<file path="src/rtl/data_mem_arbiter.sv">
`default_nettype none
// +----------------------------------------------------------------------+
// | data_mem_arbiter: round-robin 2-port arbiter for the data memory      |
// | Revision: 1.0                                                          |
// +----------------------------------------------------------------------+
module data_mem_arbiter #(
  parameter int ADDR_W = 10,
  parameter int DATA_W = 16
) (
  input  logic              clk,
  input  logic              rst,
  input  logic              req0,
  input  logic              req1,
  input  logic              we0,
  input  logic              we1,
  input  logic [ADDR_W-1:0] addr0,
  input  logic [ADDR_W-1:0] addr1,
  input  logic [DATA_W-1:0] wdata0,
  input  logic [DATA_W-1:0] wdata1,
  output logic              gnt0,
  output logic              gnt1,
  output logic              rvalid0,
  output logic              rvalid1,
  output logic [DATA_W-1:0] rdata0,
  output logic [DATA_W-1:0] rdata1,
  output logic [ADDR_W-1:0] mem_address,
  output logic [DATA_W-1:0] mem_writeData,
  output logic              mem_read,
  output logic              mem_write,
  input  logic [DATA_W-1:0] mem_readData
);

  localparam logic [0:0] ST_IDLE = 1'b0;
  localparam logic [0:0] ST_BUSY = 1'b1;

  logic [0:0]        r_state;
  logic [0:0]        w_next_state;
  logic              r_ptr;
  logic              r_win;
  logic              r_we;
  logic [ADDR_W-1:0] r_addr;
  logic [DATA_W-1:0] r_wdata;
  logic              r_rvalid0;
  logic              r_rvalid1;
  logic [DATA_W-1:0] r_rdata0;
  logic [DATA_W-1:0] r_rdata1;
  logic              w_any;
  logic              w_pick;

  assign w_any  = req0 | req1;
  // Pointer only matters under contention; a lone requester always wins.
  assign w_pick = (req0 & req1) ? r_ptr : req1;

  always_ff @(posedge clk or posedge rst) begin
    if (rst) r_state <= ST_IDLE;
    else     r_state <= w_next_state;
  end

  always_comb begin
    w_next_state = r_state;
    case (r_state)
      ST_IDLE: if (w_any) w_next_state = ST_BUSY;
      ST_BUSY: w_next_state = ST_IDLE;
      default: w_next_state = ST_IDLE;
    endcase
  end

  always_ff @(posedge clk or posedge rst) begin
    if (rst) begin
      r_ptr   <= 1'b0;
      r_win   <= 1'b0;
      r_we    <= 1'b0;
      r_addr  <= '0;
      r_wdata <= '0;
    end else if (r_state == ST_IDLE && w_any) begin
      r_win   <= w_pick;
      r_ptr   <= ~w_pick;
      r_we    <= w_pick ? we1 : we0;
      r_addr  <= w_pick ? addr1 : addr0;
      r_wdata <= w_pick ? wdata1 : wdata0;
    end
  end

  always_ff @(posedge clk or posedge rst) begin
    if (rst) begin
      r_rvalid0 <= 1'b0;
      r_rvalid1 <= 1'b0;
      r_rdata0  <= '0;
      r_rdata1  <= '0;
    end else begin
      r_rvalid0 <= 1'b0;
      r_rvalid1 <= 1'b0;
      if (r_state == ST_BUSY && !r_we) begin
        if (r_win) begin
          r_rvalid1 <= 1'b1;
          r_rdata1  <= mem_readData;
        end else begin
          r_rvalid0 <= 1'b1;
          r_rdata0  <= mem_readData;
        end
      end
    end
  end

  // Memory-side outputs depend only on state and command registers.
  always_comb begin
    gnt0          = 1'b0;
    gnt1          = 1'b0;
    mem_address   = '0;
    mem_writeData = '0;
    mem_read      = 1'b0;
    mem_write     = 1'b0;
    if (r_state == ST_BUSY) begin
      gnt0          = ~r_win;
      gnt1          = r_win;
      mem_address   = r_addr;
      mem_writeData = r_wdata;
      mem_write     = r_we;
      mem_read      = ~r_we;
    end
  end

  assign rvalid0 = r_rvalid0;
  assign rvalid1 = r_rvalid1;
  assign rdata0  = r_rdata0;
  assign rdata1  = r_rdata1;

endmodule
`default_nettype wire

</file>
<file path="config.mk">
export PLATFORM = asap7
export DESIGN_NAME = data_mem_arbiter
export DESIGN_NICKNAME = d
export VERILOG_FILES = /design/src/rtl/data_mem_arbiter.sv
export SDC_FILE = /design/constraint.sdc
export NUM_CORES = 1
export LEC_CHECK = 0
export BUFFER_PORTS_ARGS = -buffer_cell BUFx2_ASAP7_75t_R
export CORE_MARGIN = 1
export CORE_UTILIZATION = 40
export CORNER = BC
export DETAILED_ROUTE_END_ITERATION = 8
export GPL_ROUTABILITY_DRIVEN = 0
export PLACE_DENSITY = 0.74
export SLEW_MARGIN = 20
export SYNTH_ARGS = -nofsm -noshare
export SYNTH_HDL_FRONTEND = slang
export SYNTH_SLANG_ARGS = --single-unit
</file>
<file path="constraint.sdc">
# times in ps, capacitances in fF
create_clock -name clk -period 413 [get_ports clk]
set_clock_uncertainty 15 [all_clocks]
set_input_delay 82.6 -clock clk [delete_from_list [all_inputs] [get_ports clk]]
set_output_delay 82.6 -clock clk [all_outputs]
set_load 1 [all_outputs]
</file>
<file path="asap7_excerpts/config.mk">
# Excerpt of asap7/config.mk
# The design's config.mk overrides what is set with ?=.
export DONT_USE_CELLS          = *x1p*_ASAP7* *xp*_ASAP7*
export DONT_USE_CELLS          += SDF* ICG*
export PLACE_DENSITY ?= 0.60
export MIN_ROUTING_LAYER       ?= M2
export MIN_CLK_ROUTING_LAYER   ?= M4
export MAX_ROUTING_LAYER       ?= M7
</file>
<file path="asap7_excerpts/tech.lef">
# Excerpt of asap7/lef/asap7_tech_1x_201209.lef
LAYER M1
  TYPE ROUTING ;
  DIRECTION VERTICAL ;
  PITCH 0.036 ;
  WIDTH 0.018 ;
END M1
LAYER M2
  TYPE ROUTING ;
  DIRECTION HORIZONTAL ;
  WIDTH 0.018 ;
  PITCH 0.045 0.036 ;
END M2
LAYER M3
  TYPE ROUTING ;
  DIRECTION VERTICAL ;
  PITCH 0.036 ;
  WIDTH 0.018 ;
END M3
LAYER M4
  TYPE ROUTING ;
  DIRECTION HORIZONTAL ;
  PITCH 0.048 ;
  WIDTH 0.024 ;
END M4
LAYER M5
  TYPE ROUTING ;
  DIRECTION VERTICAL ;
  PITCH 0.048 ;
  WIDTH 0.024 ;
END M5
LAYER M6
  TYPE ROUTING ;
  DIRECTION HORIZONTAL ;
  PITCH 0.064 ;
  WIDTH 0.032 ;
END M6
LAYER M7
  TYPE ROUTING ;
  DIRECTION VERTICAL ;
  PITCH 0.064 ;
  WIDTH 0.032 ;
  TYPE ROUTING ;
  DIRECTION VERTICAL ;
END M7
# Excerpt of asap7/lef/asap7sc7p5t_28_R_1x_220121a.lef
SITE asap7sc7p5t
  CLASS CORE ;
  SIZE 0.054 BY 0.270 ;
END asap7sc7p5t
</file>
<file path="asap7_excerpts/setRC.tcl">
# Excerpt of asap7/setRC.tcl
# Resistance in kohm and capacitance in fF, per um of wire. Final timing uses extracted values instead.
set_layer_rc -layer M2 -resistance 4.62311E-02 -capacitance 1.84542E-01
set_layer_rc -layer M3 -resistance 3.63251E-02 -capacitance 1.53955E-01
set_layer_rc -layer M4 -resistance 2.03083E-02 -capacitance 1.89434E-01
set_layer_rc -layer M5 -resistance 1.93005E-02 -capacitance 1.71593E-01
set_layer_rc -layer M6 -resistance 1.18619E-02 -capacitance 1.76146E-01
set_layer_rc -layer M7 -resistance 1.25311E-02 -capacitance 1.47030E-01
set_wire_rc -signal -resistance 3.23151E-02 -capacitance 1.73323E-01
set_wire_rc -clock -resistance 5.13971E-02 -capacitance 1.44549E-01
</file>
<file path="asap7_excerpts/cells.lib">
/* Parts of the Liberty data used for synthesis and timing (excerpt, values as in the source). It
   holds, for a selection of cell families, the type with the most total area after synthesis (run
   1). It also covers part of the worst setup path after synthesis (run 1). Delay tables are given
   for some arcs of that path, cut to the rows and columns near its slews and loads. The other
   tables are samples, cut to their first index points. Units and nominal conditions, the same in
   each file, are given once. Everything else is left out. */
/* asap7/lib/NLDM/asap7sc7p5t_AO_RVT_FF_nldm_211120.lib.gz */
library (asap7sc7p5t_AO_RVT_FF_nldm_211120) {
  delay_model : table_lookup;
  capacitive_load_unit (1,ff);
  leakage_power_unit : "1pW";
  time_unit : "1ps";
  voltage_unit : "1V";
  input_threshold_pct_fall : 50;
  input_threshold_pct_rise : 50;
  nom_temperature : 0;
  nom_voltage : 0.77;
  output_threshold_pct_fall : 50;
  output_threshold_pct_rise : 50;
  slew_lower_threshold_pct_fall : 10;
  slew_lower_threshold_pct_rise : 10;
  slew_upper_threshold_pct_fall : 90;
  slew_upper_threshold_pct_rise : 90;
  operating_conditions (PVT_0P77V_0C) {
    process : 1;
    temperature : 0;
    voltage : 0.77;
  }
  power_lut_template (power_template_7x7_x1) {
    variable_1 : input_transition_time;
    variable_2 : total_output_net_capacitance;
  }
  cell (AO222x2_ASAP7_75t_R) {
    area : 0.17496;
    leakage_power () {
      value : 140.366;
    }
    pin (Y) {
      direction : output;
      function : "(A1 * A2) + (B1 * B2) + (C1 * C2)";
      max_capacitance : 92.16;
      internal_power () {
        related_pin : "C2";
        when : "(!A1 * !A2 * !B1 * !B2 * C1)";
        rise_power (power_template_7x7_x1) {
          index_1 ("5, 10");
          index_2 ("1.44, 2.88");
          values ( \
            "0.223558, 0.2318", \
            "0.218839, 0.226935" \
          );
        }
      }
    }
    pin (A1) {
      direction : input;
      capacitance : 0.612009;
      rise_capacitance : 0.604263;
      fall_capacitance : 0.612009;
    }
    pin (A2) {
      direction : input;
      capacitance : 0.577875;
      rise_capacitance : 0.577875;
      fall_capacitance : 0.577731;
    }
    pin (B1) {
      direction : input;
      capacitance : 0.608173;
      rise_capacitance : 0.601094;
      fall_capacitance : 0.608173;
    }
    pin (B2) {
      direction : input;
      capacitance : 0.561761;
      rise_capacitance : 0.561761;
      fall_capacitance : 0.56087;
    }
    pin (C1) {
      direction : input;
      capacitance : 0.652363;
      rise_capacitance : 0.652363;
      fall_capacitance : 0.652259;
    }
    pin (C2) {
      direction : input;
      capacitance : 0.609353;
      rise_capacitance : 0.609353;
      fall_capacitance : 0.602179;
    }
  }
}
/* asap7/lib/NLDM/asap7sc7p5t_INVBUF_RVT_FF_nldm_220122.lib.gz */
library (asap7sc7p5t_INVBUF_RVT_FF_nldm_211120) {
  lu_table_template (delay_template_7x7_x1) {
    variable_1 : input_net_transition;
    variable_2 : total_output_net_capacitance;
  }
  cell (BUFx2_ASAP7_75t_R) {
    area : 0.0729;
    pin (Y) {
      direction : output;
      function : "A";
      max_capacitance : 92.16;
      timing () {
        related_pin : "A";
        timing_sense : positive_unate;
        timing_type : combinational;
        cell_rise (delay_template_7x7_x1) {
          index_1 ("5, 10, 20, 40");
          index_2 ("5.76, 11.52");
          values ( \
            "19.2469, 27.0069", \
            "20.7855, 28.5441", \
            "23.4934, 31.2509", \
            "27.2907, 35.1222" \
          );
        }
      }
    }
    pin (A) {
      direction : input;
      capacitance : 0.577042;
      rise_capacitance : 0.577042;
      fall_capacitance : 0.576706;
    }
  }
  cell (BUFx6f_ASAP7_75t_R) {
    area : 0.1458;
    pin (Y) {
      direction : output;
      function : "A";
      max_capacitance : 184.32;
      timing () {
        related_pin : "A";
        timing_sense : positive_unate;
        timing_type : combinational;
        cell_rise (delay_template_7x7_x1) {
          index_1 ("20, 40");
          index_2 ("5.76, 11.52, 23.04");
          values ( \
            "17.0001, 19.9247, 25.3504", \
            "20.5212, 23.5191, 28.9429" \
          );
        }
      }
    }
    pin (A) {
      direction : input;
      capacitance : 1.33316;
      rise_capacitance : 1.33316;
      fall_capacitance : 1.32962;
    }
  }
  cell (INVx1_ASAP7_75t_R) {
    area : 0.04374;
    leakage_power () {
      value : 32.6162;
    }
    pin (Y) {
      direction : output;
      function : "!A";
      max_capacitance : 46.08;
    }
    pin (A) {
      direction : input;
      capacitance : 0.683716;
      rise_capacitance : 0.683678;
      fall_capacitance : 0.683716;
    }
  }
}
/* asap7/lib/NLDM/asap7sc7p5t_SIMPLE_RVT_FF_nldm_211120.lib.gz */
library (asap7sc7p5t_SIMPLE_RVT_FF_nldm_250407) {
  lu_table_template (delay_template_7x7) {
    variable_1 : input_net_transition;
    variable_2 : total_output_net_capacitance;
  }
  cell (AND4x1_ASAP7_75t_R) {
    area : 0.10206;
    cell_leakage_power : 60.849;
    leakage_power () {
      value : 60.849;
    }
    pin (Y) {
      direction : output;
      function : "(A * B * C * D)";
      max_capacitance : 46.08;
    }
    pin (A) {
      direction : input;
      capacitance : 0.65759;
      rise_capacitance : 0.656388;
      fall_capacitance : 0.65759;
    }
    pin (B) {
      direction : input;
      capacitance : 0.613859;
      rise_capacitance : 0.613859;
      fall_capacitance : 0.603316;
    }
    pin (C) {
      direction : input;
      capacitance : 0.612111;
      rise_capacitance : 0.612111;
      fall_capacitance : 0.600632;
    }
    pin (D) {
      direction : input;
      capacitance : 0.630056;
      rise_capacitance : 0.630056;
      fall_capacitance : 0.617848;
    }
  }
  cell (NOR2x1_ASAP7_75t_R) {
    area : 0.08748;
    cell_leakage_power : 45.8729;
    leakage_power () {
      value : 45.8729;
    }
    pin (Y) {
      direction : output;
      function : "(!A * !B)";
      max_capacitance : 46.08;
      timing () {
        related_pin : "A";
        timing_sense : negative_unate;
        timing_type : combinational;
        cell_fall (delay_template_7x7) {
          index_1 ("10, 20, 40");
          index_2 ("0.72, 1.44");
          values ( \
            "8.47459, 10.2766", \
            "10.7685, 13.0528", \
            "13.8616, 16.8677" \
          );
        }
      }
    }
    pin (A) {
      direction : input;
      capacitance : 1.08944;
      rise_capacitance : 1.05275;
      fall_capacitance : 1.08944;
    }
    pin (B) {
      direction : input;
      capacitance : 1.10419;
      rise_capacitance : 1.10419;
      fall_capacitance : 1.10223;
    }
  }
}
/* asap7/lib/NLDM/asap7sc7p5t_SEQ_RVT_FF_nldm_220123.lib */
library (asap7sc7p5t_SEQ_RVT_FF_nldm_220123) {
  lu_table_template (delay_template_7x7) {
    variable_1 : input_net_transition;
    variable_2 : total_output_net_capacitance;
  }
  power_lut_template (passive_power_template_7x1) {
    variable_1 : input_transition_time;
  }
  cell (DFFASRHQNx1_ASAP7_75t_R) {
    area : 0.37908;
    leakage_power () {
      value : 190.671;
    }
    pin (QN) {
      direction : output;
      function : "IQN";
      max_capacitance : 46.08;
      timing () {
        related_pin : "CLK";
        timing_sense : non_unate;
        timing_type : rising_edge;
        cell_rise (delay_template_7x7) {
          index_1 ("5, 10");
          index_2 ("0.72, 1.44, 2.88, 5.76");
          values ( \
            "36.9439, 40.4758, 46.3054, 55.9834", \
            "38.459, 42.001, 47.8334, 57.5094" \
          );
        }
      }
    }
    pin (CLK) {
      direction : input;
      capacitance : 0.503152;
      rise_capacitance : 0.503152;
      fall_capacitance : 0.502958;
      internal_power () {
        when : "(!D * !RESETN * !SETN * !QN)";
        rise_power (passive_power_template_7x1) {
          index_1 ("5, 10, 20");
          values ( \
            "0.3345, 0.32966, 0.324972" \
          );
        }
      }
    }
    pin (D) {
      direction : input;
      capacitance : 0.623429;
      rise_capacitance : 0.623429;
      fall_capacitance : 0.620511;
    }
    pin (RESETN) {
      direction : input;
      capacitance : 0.802909;
      rise_capacitance : 0.802909;
      fall_capacitance : 0.800303;
    }
    pin (SETN) {
      direction : input;
      capacitance : 1.16446;
      rise_capacitance : 1.16211;
      fall_capacitance : 1.16446;
    }
    ff (IQN,IQNN) {
      clear : "!SETN";
      clocked_on : "CLK";
      next_state : "!D";
      preset : "!RESETN";
    }
  }
}
</file>
# ---- Yosys cells after proc, flatten, opt, wreduce, memory -nomap -nowiden
# Index checks and enable logic that the tools add are counted.
# Widths: inputs -> output; s select.
dict set report word_totals {
  register_bits 64
  inputBits 74
  out_inout_bits 64
  wordCells 37
}
dict set report op_classes {
  mux 16
  bitwise_logic 6
  reduce_logical 5
}
# op count
set ops {}
lappend ops {{$mux 16} 2}
lappend ops {{$mux 10} 2}
lappend ops {{$mux 1} 11}
lappend ops {{$not 1->1} 4}
lappend ops {{$reduce_and 2->1} 2}
lappend ops {{$logic_and 1x1->1} 2}
lappend ops {{$pmux 1 s2} 1}
lappend ops {{$and 1x1->1} 1}
lappend ops {{$logic_not 1->1} 1}
lappend ops {{$or 1x1->1} 1}

# ---- Longest topological paths before layout
# Gate-level depths: netlist (run 1).
dict set report depth {
  word_depth 3
  depth_mapped 6
  ltp_nobuf 3
}

# ---- Worst setup path after synthesis (run 1)
# OpenSTA, ideal clock, no wires.
dict set report synth_timing {
  kind {register to output}
  from {register r_state}
  to {output gnt1}
  arrival_ps 133.4
  required_ps 315.4
  slack_ps 182.0
  stages_incl_launch_ff 5
  n_path_buf 3
  path_cell_list {DFFASRHQNx1 -> BUFx6f -> BUFx2 -> BUFx2 -> NOR2x1}
}
dict set report synth_between {
  elab_chain_len 1
}
# element line
set synth_lines {}
lappend synth_lines {{start, declared} 36} ;# logic [0:0] r_state;
lappend synth_lines {{start signal, assigned} 56} ;# else r_state <= w_next_state;
lappend synth_lines {{$mux 1} 113} ;# if (r_state == ST_BUSY) begin
lappend synth_lines {{end, declared} 21} ;# output logic gnt1,
# Every way passes these cells.

# ---- Worst setup path in the final report (run 1)
dict set report layout_timing {
  from {register r_state}
  to {output mem_write}
}
dict set report layout_between {
  elab_chain_len 1
}
# element line
set layout_lines {}
lappend layout_lines {{$mux 1} 113}
lappend layout_lines {{end, declared} 29} ;# output logic mem_write,
# Every way passes these cells.

# ---- Use of the excerpt's cells after synthesis (run 1)
# cell_type count area_um2
set synth_cell_usage {}
lappend synth_cell_usage {DFFASRHQNx1 64 24.261}
lappend synth_cell_usage {AO222x2 27 4.724}
lappend synth_cell_usage {INVx1 85 3.718}
lappend synth_cell_usage {NOR2x1 28 2.449}
lappend synth_cell_usage {AND4x1 16 1.633}
lappend synth_cell_usage {BUFx2 17 1.239}
lappend synth_cell_usage {BUFx6f 4 0.583}
lappend synth_cell_usage {{other types (10)} 63 6.459}
lappend synth_cell_usage {total 304 45.067}

# ---- Worst setup path after synthesis (run 1), arc by arc
# OpenSTA, ideal clock, no wires.
dict set report synth_path_start {
  kind {register to output}
  launch_clock_arrival_ps 0.0
}
# cell_type arc edge_in_out input_slew_ps load_fF cell_delay_ps
set synth_arcs {}
lappend synth_arcs {DFFASRHQNx1 {CLK -> QN} {rise -> rise} 0.0 2.46 43.1}
lappend synth_arcs {BUFx6f {A -> Y} {rise -> rise} 24.8 6.20 18.1}
lappend synth_arcs {BUFx2 {A -> Y} {rise -> rise} 10.1 9.58 25.9}
lappend synth_arcs {BUFx2 {A -> Y} {rise -> rise} 31.2 10.63 32.2}
lappend synth_arcs {NOR2x1 {A -> Y} {rise -> fall} 34.6 1.00 14.1}
dict set report synth_path_end {
  arrival_ps 133.4
  required_ps 315.4
  slack_ps 182.0
}

==> results of run 1 <==
[critical path: cells and delay by family (launching register included)]
| family | cells | cell delay [ps] |
|---|---|---|
| AND/OR/NAND/NOR | 1 | 24 |
| flip-flops | 1 | 45 |
| buffers and inverters | 2 | 67 |
[registers in the layout, summed over array words and instances (netlist names)]
register and cells:
r_wdata 16, rdata0 16, rdata1 16, r_addr 10, r_ptr 1, r_state 1, r_we 1, r_win 1
rvalid0 1, rvalid1 1
[cell families (layout without fill, tap and decap cells)]
kind of cell | count (synthesis) | after routing | synth area share [%]
DFF | 64 | 64 | 53.83
buffers and inverters | 111 | 240 | 13.26
other | 1 | 64 | 0.09706
AOI/OAI and AO/OA | 64 | 64 | 19.35
and+or+nand+nor | 64 | 64 | 13.46
[cells in the final DEF (no fill, tap or decap), types with 16 or more instances in the layout]
master       count
BUFx2          147
INVx1           84
DFFASRHQNx1     64
TIEHIx1         64
NOR2x1          28
AO222x2         27
OR4x1           16
OA21x2          16
AND4x1          16
AOI21x1         16
[through the flow]
stage	total power, mW	cell area [sq um]	setup WS (ps)
2_1_floorplan	0.6115	47.82	182.0
3_3_place_gp	0.7181	58.01	146.3
3_5_place_dp	0.7232	58.01	136.4
4_1_cts	0.8932	59.75	117.8
5_1_grt	0.9214	59.75	100.1
6_report	0.8860	59.75	113.5
[power breakdown]
part / total (mW) / internal [mW] / switching [mW]
logic: 0.317 / 0.170 / 0.147
registers: 0.395 / 0.338 / 0.0568
clock network: 0.174 / 0.0926 / 0.0811
total: 0.886 / 0.601 / 0.285
[final cells by class]
type                    instances  share of cell area, %
clock inverters                 1                 0.1220
tie cells                      64                  4.685
well taps                      78                  3.807
repair buffers                139                  17.01
inverters                      85                  6.247
multi-input cells             128                  24.74
flip-flops and latches         64                  40.61
clock buffers                  15                  2.782
[per-layer routing]
layer	vias up	routed length, microns	global-route usage [%]	part of all wire (%)
M5	0	49	3.160	4.8
M4	72	139	5.081	14
M7	-	0	0	0
M6	0	0	0	0
M3	260	462	14.60	46
M1	1326	-	-	-
M2	1824	364	17.06	36
[worst max-delay path by stage]
stage               startpoint         to  slack, ps
floorplan              r_state       gnt1        182
global placement          r_we  rdata0[6]        146
detailed placement        r_we  rdata0[4]        136
CTS                      r_win       gnt0        118
global route           r_state  mem_write        100
finish                 r_state  mem_write        114
==> flow_summary.json, run 1 <==
{
  "crit_fanout": 47,
  "avgRoutedWirePerCell_microns": 1.768,
  "cts_hold_buf": 0,
  "dieArea_sq_um": 159.1,
  "worstHoldEndpoint": "rdata0[2]",
  "ys_async_sr_fraction_pct": 100.0,
  "crit_chain": "BUFx3 -> NOR2x1 -> BUFx2",
  "utilization_pct": 53.61,
  "critical-path-max-stage-delay_ps": 48,
  "power_density_nw_per_um2": 14830,
  "syn2layout_area_growth_pct": 32.58,
  "drive_above_1_share_pct": 40.93,
  "timing.rr.start": "r_we",
  "clk_latency_ps": 45,
  "required_ps": 315,
  "hold_path_depth": 1,
  "hp-start": "rdata0[2]",
  "num_antenna_cells": 0,
  "drt-vias-per-instance": 6.066,
  "portBuffers": 137,
  "max_freq_ghz": 3.339,
  "crit_path_end_kind": "primary output",
  "nets": 565,
  "worst_setup_path_start_kind": "flop",
  "r2r_end": "rdata0[6]",
  "drt_iter0_markers": 122,
  "yosysSeqAreaShare_pct": 53.83,
  "netlist.area_leader.share_pct": 53.83,
  "post_cts_resized": 0,
  "placedCellCount": 558,
  "die_x_microns": 12.61,
  "worstSetupPathType": "reg -> out",
  "synth.most_common_cell": "INVx1",
  "antenna_left": 0,
  "ys_ff_latch": 64,
  "peakVddDrop_mv": 5.649,
  "grt_pass1_wl_microns": 1662,
  "synth_area_leader_cell": "DFFASRHQNx1",
  "hold_ws_ps": 24.64,
  "drc": 0,
  "yosys-top-cells-count": "INVx1, DFFASRHQNx1, NOR2x1",
  "io_pins": 138,
  "timing.final.max_slew_violations": 0,
  "final_hold_viol_count": 0,
  "synthFlopType": "DFFASRHQNx1",
  "cts.sinks": 64,
  "hold_path_class": "reg -> reg",
  "clk_pin_slew_ps": 23,
  "status": "complete, no violations",
  "r2r_setup_slack_ps": 135,
  "track_usage_pct": 8.013,
  "hpwl_microns": 772.6,
  "grt.overflow.total": 0,
  "clockBufferDepth": 2,
  "core_area_sq_um": 111.5,
  "root_buffer": "BUFx2",
  "tns_ps": 0,
  "grt_pass1_vias": 3374,
  "grt_max_degree": 65,
  "synth_cell_types": 17,
  "wirelength_microns": 1015,
  "yosysWarnings": 1,
  "r2r_cells": 3,
  "h-tree-depth": 3,
  "placement_rows": 39,
  "fin_cells": 574,
  "multi_input_area_sq_um": 14.78,
  "worst_pin_slew_ps": 204.5,
  "ys_top_cells_by_area": "DFFASRHQNx1, AO222x2, INVx1",
  "min_period_ps": 299.5,
  "leakagePower_nw": 25.37,
  "avgSynthCellArea_sq_um": 0.1482,
  "critPathSlowestCell": "BUFx3",
  "netlist_area_sq_um": 45.07,
  "final-setup-viol-count": 0,
  "slew_headroom_pct": 36.11,
  "register_area_sq_um": 24.26,
  "rsz0062_at_grt": "no",
  "max_cap_violations": 0,
  "postCtsSetupRepairBufs": 0,
  "period_share_pct": 72.51,
  "n_fill_cell": 593,
  "die_h_microns": 12.61,
  "cts_made_buffers": 9,
  "arrival_ps": 202,
  "cts_tree": "done",
  "first_pass_iters": 2,
  "syn_inst": 304,
  "initial_core_util_pct": 40.44,
  "num_vias": 3482
}
Power figures use the tool's default switching activity.
==> run 2, diff against run 1 <==
==> constraint.sdc (replaced) <==
# times in ps, capacitances in fF
create_clock -name clk -period 310 [get_ports clk]
set_clock_uncertainty 15 [all_clocks]
set_input_delay 62 -clock clk [delete_from_list [all_inputs] [get_ports clk]]
set_output_delay 62 -clock clk [all_outputs]
set_load 1 [all_outputs]
==> run 2 against run 1 <==
Highest routed layer unchanged. Worst setup slack got worse by 50 ps. Non-clock buffer count is 4 higher. Sequential cell count unchanged. Sequential power up 31%. Count of clock-buffer cells in the layout fell by 1. Largest cell class unchanged.
==> flow_summary.json, run 2 (synthesis results as in run 1) <==
{
  "cts_hold_buf": 0,
  "layout.cells.most_common": "BUFx2",
  "arrival_ps": 169,
  "placement_rows": 39,
  "wirelength_microns": 1018,
  "grt_max_degree": 48,
  "die_x_microns": 12.61,
  "fin_cells": 576,
  "power_density_nw_per_um2": 19140,
  "grt_pass1_vias": 3490,
  "period_share_pct": 79.36,
  "slew_headroom_pct": 57.04,
  "core_area_sq_um": 111.5,
  "hp-start": "addr1[8]",
  "drive_above_1_share_pct": 41.16,
  "cts_made_buffers": 9,
  "hold_path_class": "in -> reg",
  "cts.sinks": 64,
  "min_period_ps": 246.0,
  "worst_pin_slew_ps": 137.5,
  "crit_path_end": "mem_writeData[14]",
  "hpwl_microns": 781.7,
  "crit_path_end_kind": "primary output",
  "final-setup-viol-count": 0,
  "antenna_left": 0,
  "r2r_setup_slack_ps": 80,
  "io_pins": 138,
  "grt.overflow.total": 0,
  "clockBufferDepth": 2,
  "crit_fanout": 47,
  "num_antenna_cells": 0,
  "num_vias": 3505,
  "die_h_microns": 12.61,
  "root_buffer": "BUFx2",
  "initial_core_util_pct": 40.44,
  "final_hold_viol_count": 0,
  "timing.final.max_slew_violations": 0,
  "h-tree-depth": 3,
  "nets": 569,
  "r2r_end": "r_wdata[5]",
  "crit_start": "r_state",
  "post_cts_resized": 0,
  "max_cap_violations": 0,
  "clk_pin_slew_ps": 23,
  "status": "complete, no violations",
  "drt-vias-per-instance": 6.085,
  "placedCellCount": 562,
  "max_freq_ghz": 4.065,
  "grt_pass1_wl_microns": 1665,
  "cts_tree": "done",
  "rsz0062_at_grt": "no",
  "peakVddDrop_mv": 6.813,
  "worst_setup_path_start_kind": "flop",
  "syn2layout_area_growth_pct": 32.71,
  "mostFrequentLayoutCells": "BUFx2, INVx1, DFFASRHQNx1, TIEHIx1, NOR2x1",
  "clk_latency_ps": 45,
  "dieArea_sq_um": 159.1,
  "drt_iter0_markers": 98,
  "r2r_cells": 3,
  "timing.rr.start": "r_state",
  "avgRoutedWirePerCell_microns": 1.767,
  "worstSetupPathType": "reg -> out",
  "tns_ps": 0,
  "leakagePower_nw": 25.39,
  "portBuffers": 137,
  "track_usage_pct": 8.030,
  "postCtsSetupRepairBufs": 0,
  "drc": 0,
  "first_pass_iters": 3,
  "required_ps": 233
}
-- run 2: critical path, stage by stage (launching register included) --
cell and delay (ps):
DFFASRHQNx1 48, BUFx6f 33, NOR2x1 16, BUFx2 18
-- run 2: layout make-up --
cell class | count | area [sq um]
Multi-Input combinational cell | 128 | 14.78
Timing Repair Buffer | 143 | 10.63
Fill cell | 609 | 51.64
Sequential cell | 64 | 24.26
Clock buffer | 14 | 1.327
Inverter | 85 | 3.732
Tie cell | 64 | 2.799
Tap cell | 78 | 2.274
-- run 2: power by group --
part           switching, mW  internal (mW)  leakage (nW)  total, mW
sequential            0.0662          0.450          7.61      0.516
combinational          0.207          0.230          16.8      0.438
clock                  0.101         0.0898         0.935      0.191
total                  0.375          0.770          25.4       1.14
-- run 2: routing by layer --
| metal | routed length (microns) | up-vias | global-route usage (%) |
|---|---|---|---|
| M2 | 366 | 1843 | 17.27 |
| M3 | 465 | 259 | 14.84 |
| M1 | - | 1332 | - |
| M6 | 0 | 0 | 0 |
| M4 | 127 | 71 | 4.465 |
| M5 | 58 | 0 | 3.338 |
| M7 | 0 | - | 0 |
-- run 2: stage by stage --
stage	hold slack, ps	power (mW)	utilization, %	worst slack, ps	area [sq um]
after floorplan	23.12	0.8147	-	99.57	47.82
final	15.58	1.145	53.66	64.00	59.81
after detailed placement	24.65	0.9676	52.47	91.29	58.48
after global placement	24.33	0.9624	52.47	95.57	58.48
after global routing	12.63	1.191	53.66	56.42	59.81
after CTS	15.08	1.152	53.66	65.05	59.81
-- run 2: how the worst min path moves through the flow --
stage                end  slack (ps)  depth (start not counted)
3_5_place_dp   rdata0[8]          25                          1
6_report       r_addr[8]          16                          2
4_1_cts        r_addr[1]          15                          2
5_1_grt        r_addr[0]          13                          2
3_3_place_gp   rdata0[8]          24                          1
2_1_floorplan  rdata0[0]          23                          1
==> run 3, diff against run 2 <==
--- a/config.mk
+++ b/config.mk
@@ -5,13 +5,14 @@
 export SDC_FILE = /design/constraint.sdc
 export NUM_CORES = 1
 export LEC_CHECK = 0
+export ABC_AREA = 1
 export BUFFER_PORTS_ARGS = -buffer_cell BUFx2_ASAP7_75t_R
 export CORE_MARGIN = 1
 export CORE_UTILIZATION = 40
 export CORNER = BC
 export DETAILED_ROUTE_END_ITERATION = 8
 export GPL_ROUTABILITY_DRIVEN = 0
-export PLACE_DENSITY = 0.74
+export PLACE_DENSITY = 0.72
 export SLEW_MARGIN = 20
 export SYNTH_ARGS = -nofsm -noshare
 export SYNTH_HDL_FRONTEND = slang
==> constraint.sdc (replaced) <==
# times in ps, capacitances in fF
create_clock -name clk -period 255 [get_ports clk]
set_clock_uncertainty 15 [all_clocks]
set_input_delay 51 -clock clk [delete_from_list [all_inputs] [get_ports clk]]
set_output_delay 51 -clock clk [all_outputs]
set_load 1 [all_outputs]
==> run 3 against run 2 <==
Sequential share of layout area decreased by 7.3 points. Register-to-register slack got worse by 29 ps. Critical endpoint is now gnt1. Synthesized cell count increased by 40%. Clock power increased by 68%. Highest routed layer unchanged.
==> flow_summary.json, run 3 <==
{
  "required_ps": 189,
  "layout.cells.most_common": "BUFx2",
  "cts.sinks": 64,
  "leakagePower_nw": 32.62,
  "max_cap_violations": 0,
  "worstSetupPathType": "reg -> out",
  "syn2layout_area_growth_pct": 28.40,
  "synth_xor_area_share_pct": 0,
  "yosys.area_share.simple_pct": 19.22,
  "synth_area_leader_cell": "DFFASRHQNx1",
  "wl_m4_microns": 145,
  "synth_cell_types": 20,
  "yosys-top-cells-count": "INVx1, DFFASRHQNx1, NAND2x1",
  "final-setup-viol-count": 0,
  "grt_pass1_wl_microns": 2054,
  "wirelength_m2_microns": 465,
  "crit_path_end_kind": "primary output",
  "die_h_microns": 13.91,
  "yosysWarnings": 1,
  "ys_top_cells_by_area": "DFFASRHQNx1, AOI211x1, NAND2x1",
  "final_hold_viol_count": 0,
  "dieArea_sq_um": 193.5,
  "synth_fa_ha_area_share_pct": 0,
  "track_usage_pct": 8.243,
  "cts_tree": "done",
  "grt_pass1_vias": 4295,
  "grt.overflow.total": 0,
  "root_buffer": "BUFx4",
  "first_pass_iters": 4,
  "clockBufferDepth": 2,
  "rsz0062_at_grt": "no",
  "synthFlopType": "DFFASRHQNx1",
  "timing.final.max_slew_violations": 0,
  "max_freq_ghz": 4.322,
  "placedCellCount": 698,
  "clk_pin_slew_ps": 16,
  "drc": 0,
  "io_pins": 138,
  "portBuffers": 137,
  "synth.most_common_cell": "INVx1",
  "cts_made_buffers": 9,
  "period_share_pct": 90.74,
  "synth_comb_area_leader": "compound AO/OA/AOI/OAI gates",
  "avgSynthCellArea_sq_um": 0.1329,
  "crit_chain": "NOR2x2 -> BUFx2",
  "netlist.area_leader.share_pct": 42.77,
  "critical-path-max-stage-delay_ps": 57,
  "fin_cells": 718,
  "ys_async_sr_fraction_pct": 100.0,
  "m3_length_microns": 566,
  "num_vias": 4224,
  "wirelength_microns": 1254,
  "antenna_left": 0,
  "crit_fanout": 18,
  "worst_setup_path_start_kind": "flop",
  "ys_ff_latch": 64,
  "netlist_area_sq_um": 56.73,
  "arrival_ps": 165,
  "h-tree-depth": 3,
  "grt_max_degree": 34,
  "drt-vias-per-instance": 5.883,
  "synth_compound_area_share_pct": 25.31,
  "hold_ws_ps": 3.699,
  "clk_latency_ps": 46,
  "tns_ps": 0,
  "num_antenna_cells": 0,
  "status": "complete, no violations",
  "hold_path_class": "in -> reg",
  "avgRoutedWirePerCell_microns": 1.747,
  "peakVddDrop_mv": 5.779,
  "die_x_microns": 13.91,
  "initial_core_util_pct": 41.13,
  "power_density_nw_per_um2": 21260,
  "core_area_sq_um": 137.9,
  "hpwl_microns": 953.2,
  "min_period_ps": 231.4,
  "mostFrequentLayoutCells": "BUFx2, INVx1, DFFASRHQNx1, TIEHIx1, NAND2x1",
  "slew_headroom_pct": 61.02,
  "nets": 702,
  "yosysSeqAreaShare_pct": 42.77,
  "worst_pin_slew_ps": 124.7,
  "drive_above_1_share_pct": 34.97,
  "syn_inst": 427,
  "drt_iter0_markers": 57,
  "critPathSlowestCell": "DFFASRHQNx1",
  "placement_rows": 43,
  "post_cts_resized": 0
}
## run 3: worst max-delay path: cells and delay by family (launching register included)
family / cells / cell delay [ps]
flops: 1 / 57
simple gates: 1 / 33
buf+inv: 1 / 24
## run 3: area by class of cell
class	count	area (sq um)
fill	772	65.09
multi-input combinational	238	25.27
sequential	64	24.26
timing repair buffer	156	11.84
inverter	95	4.228
tie	64	2.799
tap	86	2.508
clock buffer	14	1.866
clock inverter	1	0.07290
## run 3: logic make-up (layout without fill, tap and decap cells)
logic type      count (synthesis)  after routing
buf+inv                       124            266
other cells                     1             64
simple gates                  122            122
flops                          64             64
compound gates                116            116
## run 3: stage by stage
step	setup slack [ps]	util, %	instance area, sq um	total power, mW
6_report	23.62	52.81	72.84	1.548
5_1_grt	15.82	52.81	72.84	1.607
4_1_cts	6.740	52.54	72.46	1.555
3_5_place_dp	33.44	51.08	70.45	1.236
3_3_place_gp	36.47	51.08	70.45	1.229
2_1_floorplan	57.07	-	59.49	1.048
## run 3: path summary, 6_finish.rpt
| path | cells past startpoint | end | start | slack, ps |
|---|---|---|---|---|
| worst min register to register | 2 | rdata1[8] | rdata1[8] | 33 |
| max in group asynchronous | 4 | rdata0[13] | rst | 164 |
| worst max-delay path | 2 | gnt1 | r_win | 24 |
| min in group asynchronous | 3 | rdata1[3] | rst | 7 |
| worst max register to register | 3 | rdata1[12] | r_win | 51 |
| worst min-delay path | 2 | rdata0[9] | mem_readData[9] | 4 |
## run 3: layer usage
metal  track usage, %  part of all wire [%]  vias to the layer above
M2              18.04                    37                     2231
M1                  -                     -                     1655
M3              15.48                    45                      263
M7                  0                     0                        -
M4              3.529                    12                       75
M6                  0                     0                        0
M5              3.746                   6.1                        0
## run 3: what timing repair did
item                                    4_1_cts  5_1_grt
endpoints found under the hold margin        11        2
endpoints found under the setup margin        0        3
setup buffers                                 0        2
hold buffers                                  1        2
## run 3: power by group
part	switching, mW	total (mW)	internal (mW)
Combinational	0.315	0.621	0.306
Sequential	0.0763	0.606	0.530
Clock	0.134	0.321	0.187
Total	0.526	1.55	1.02
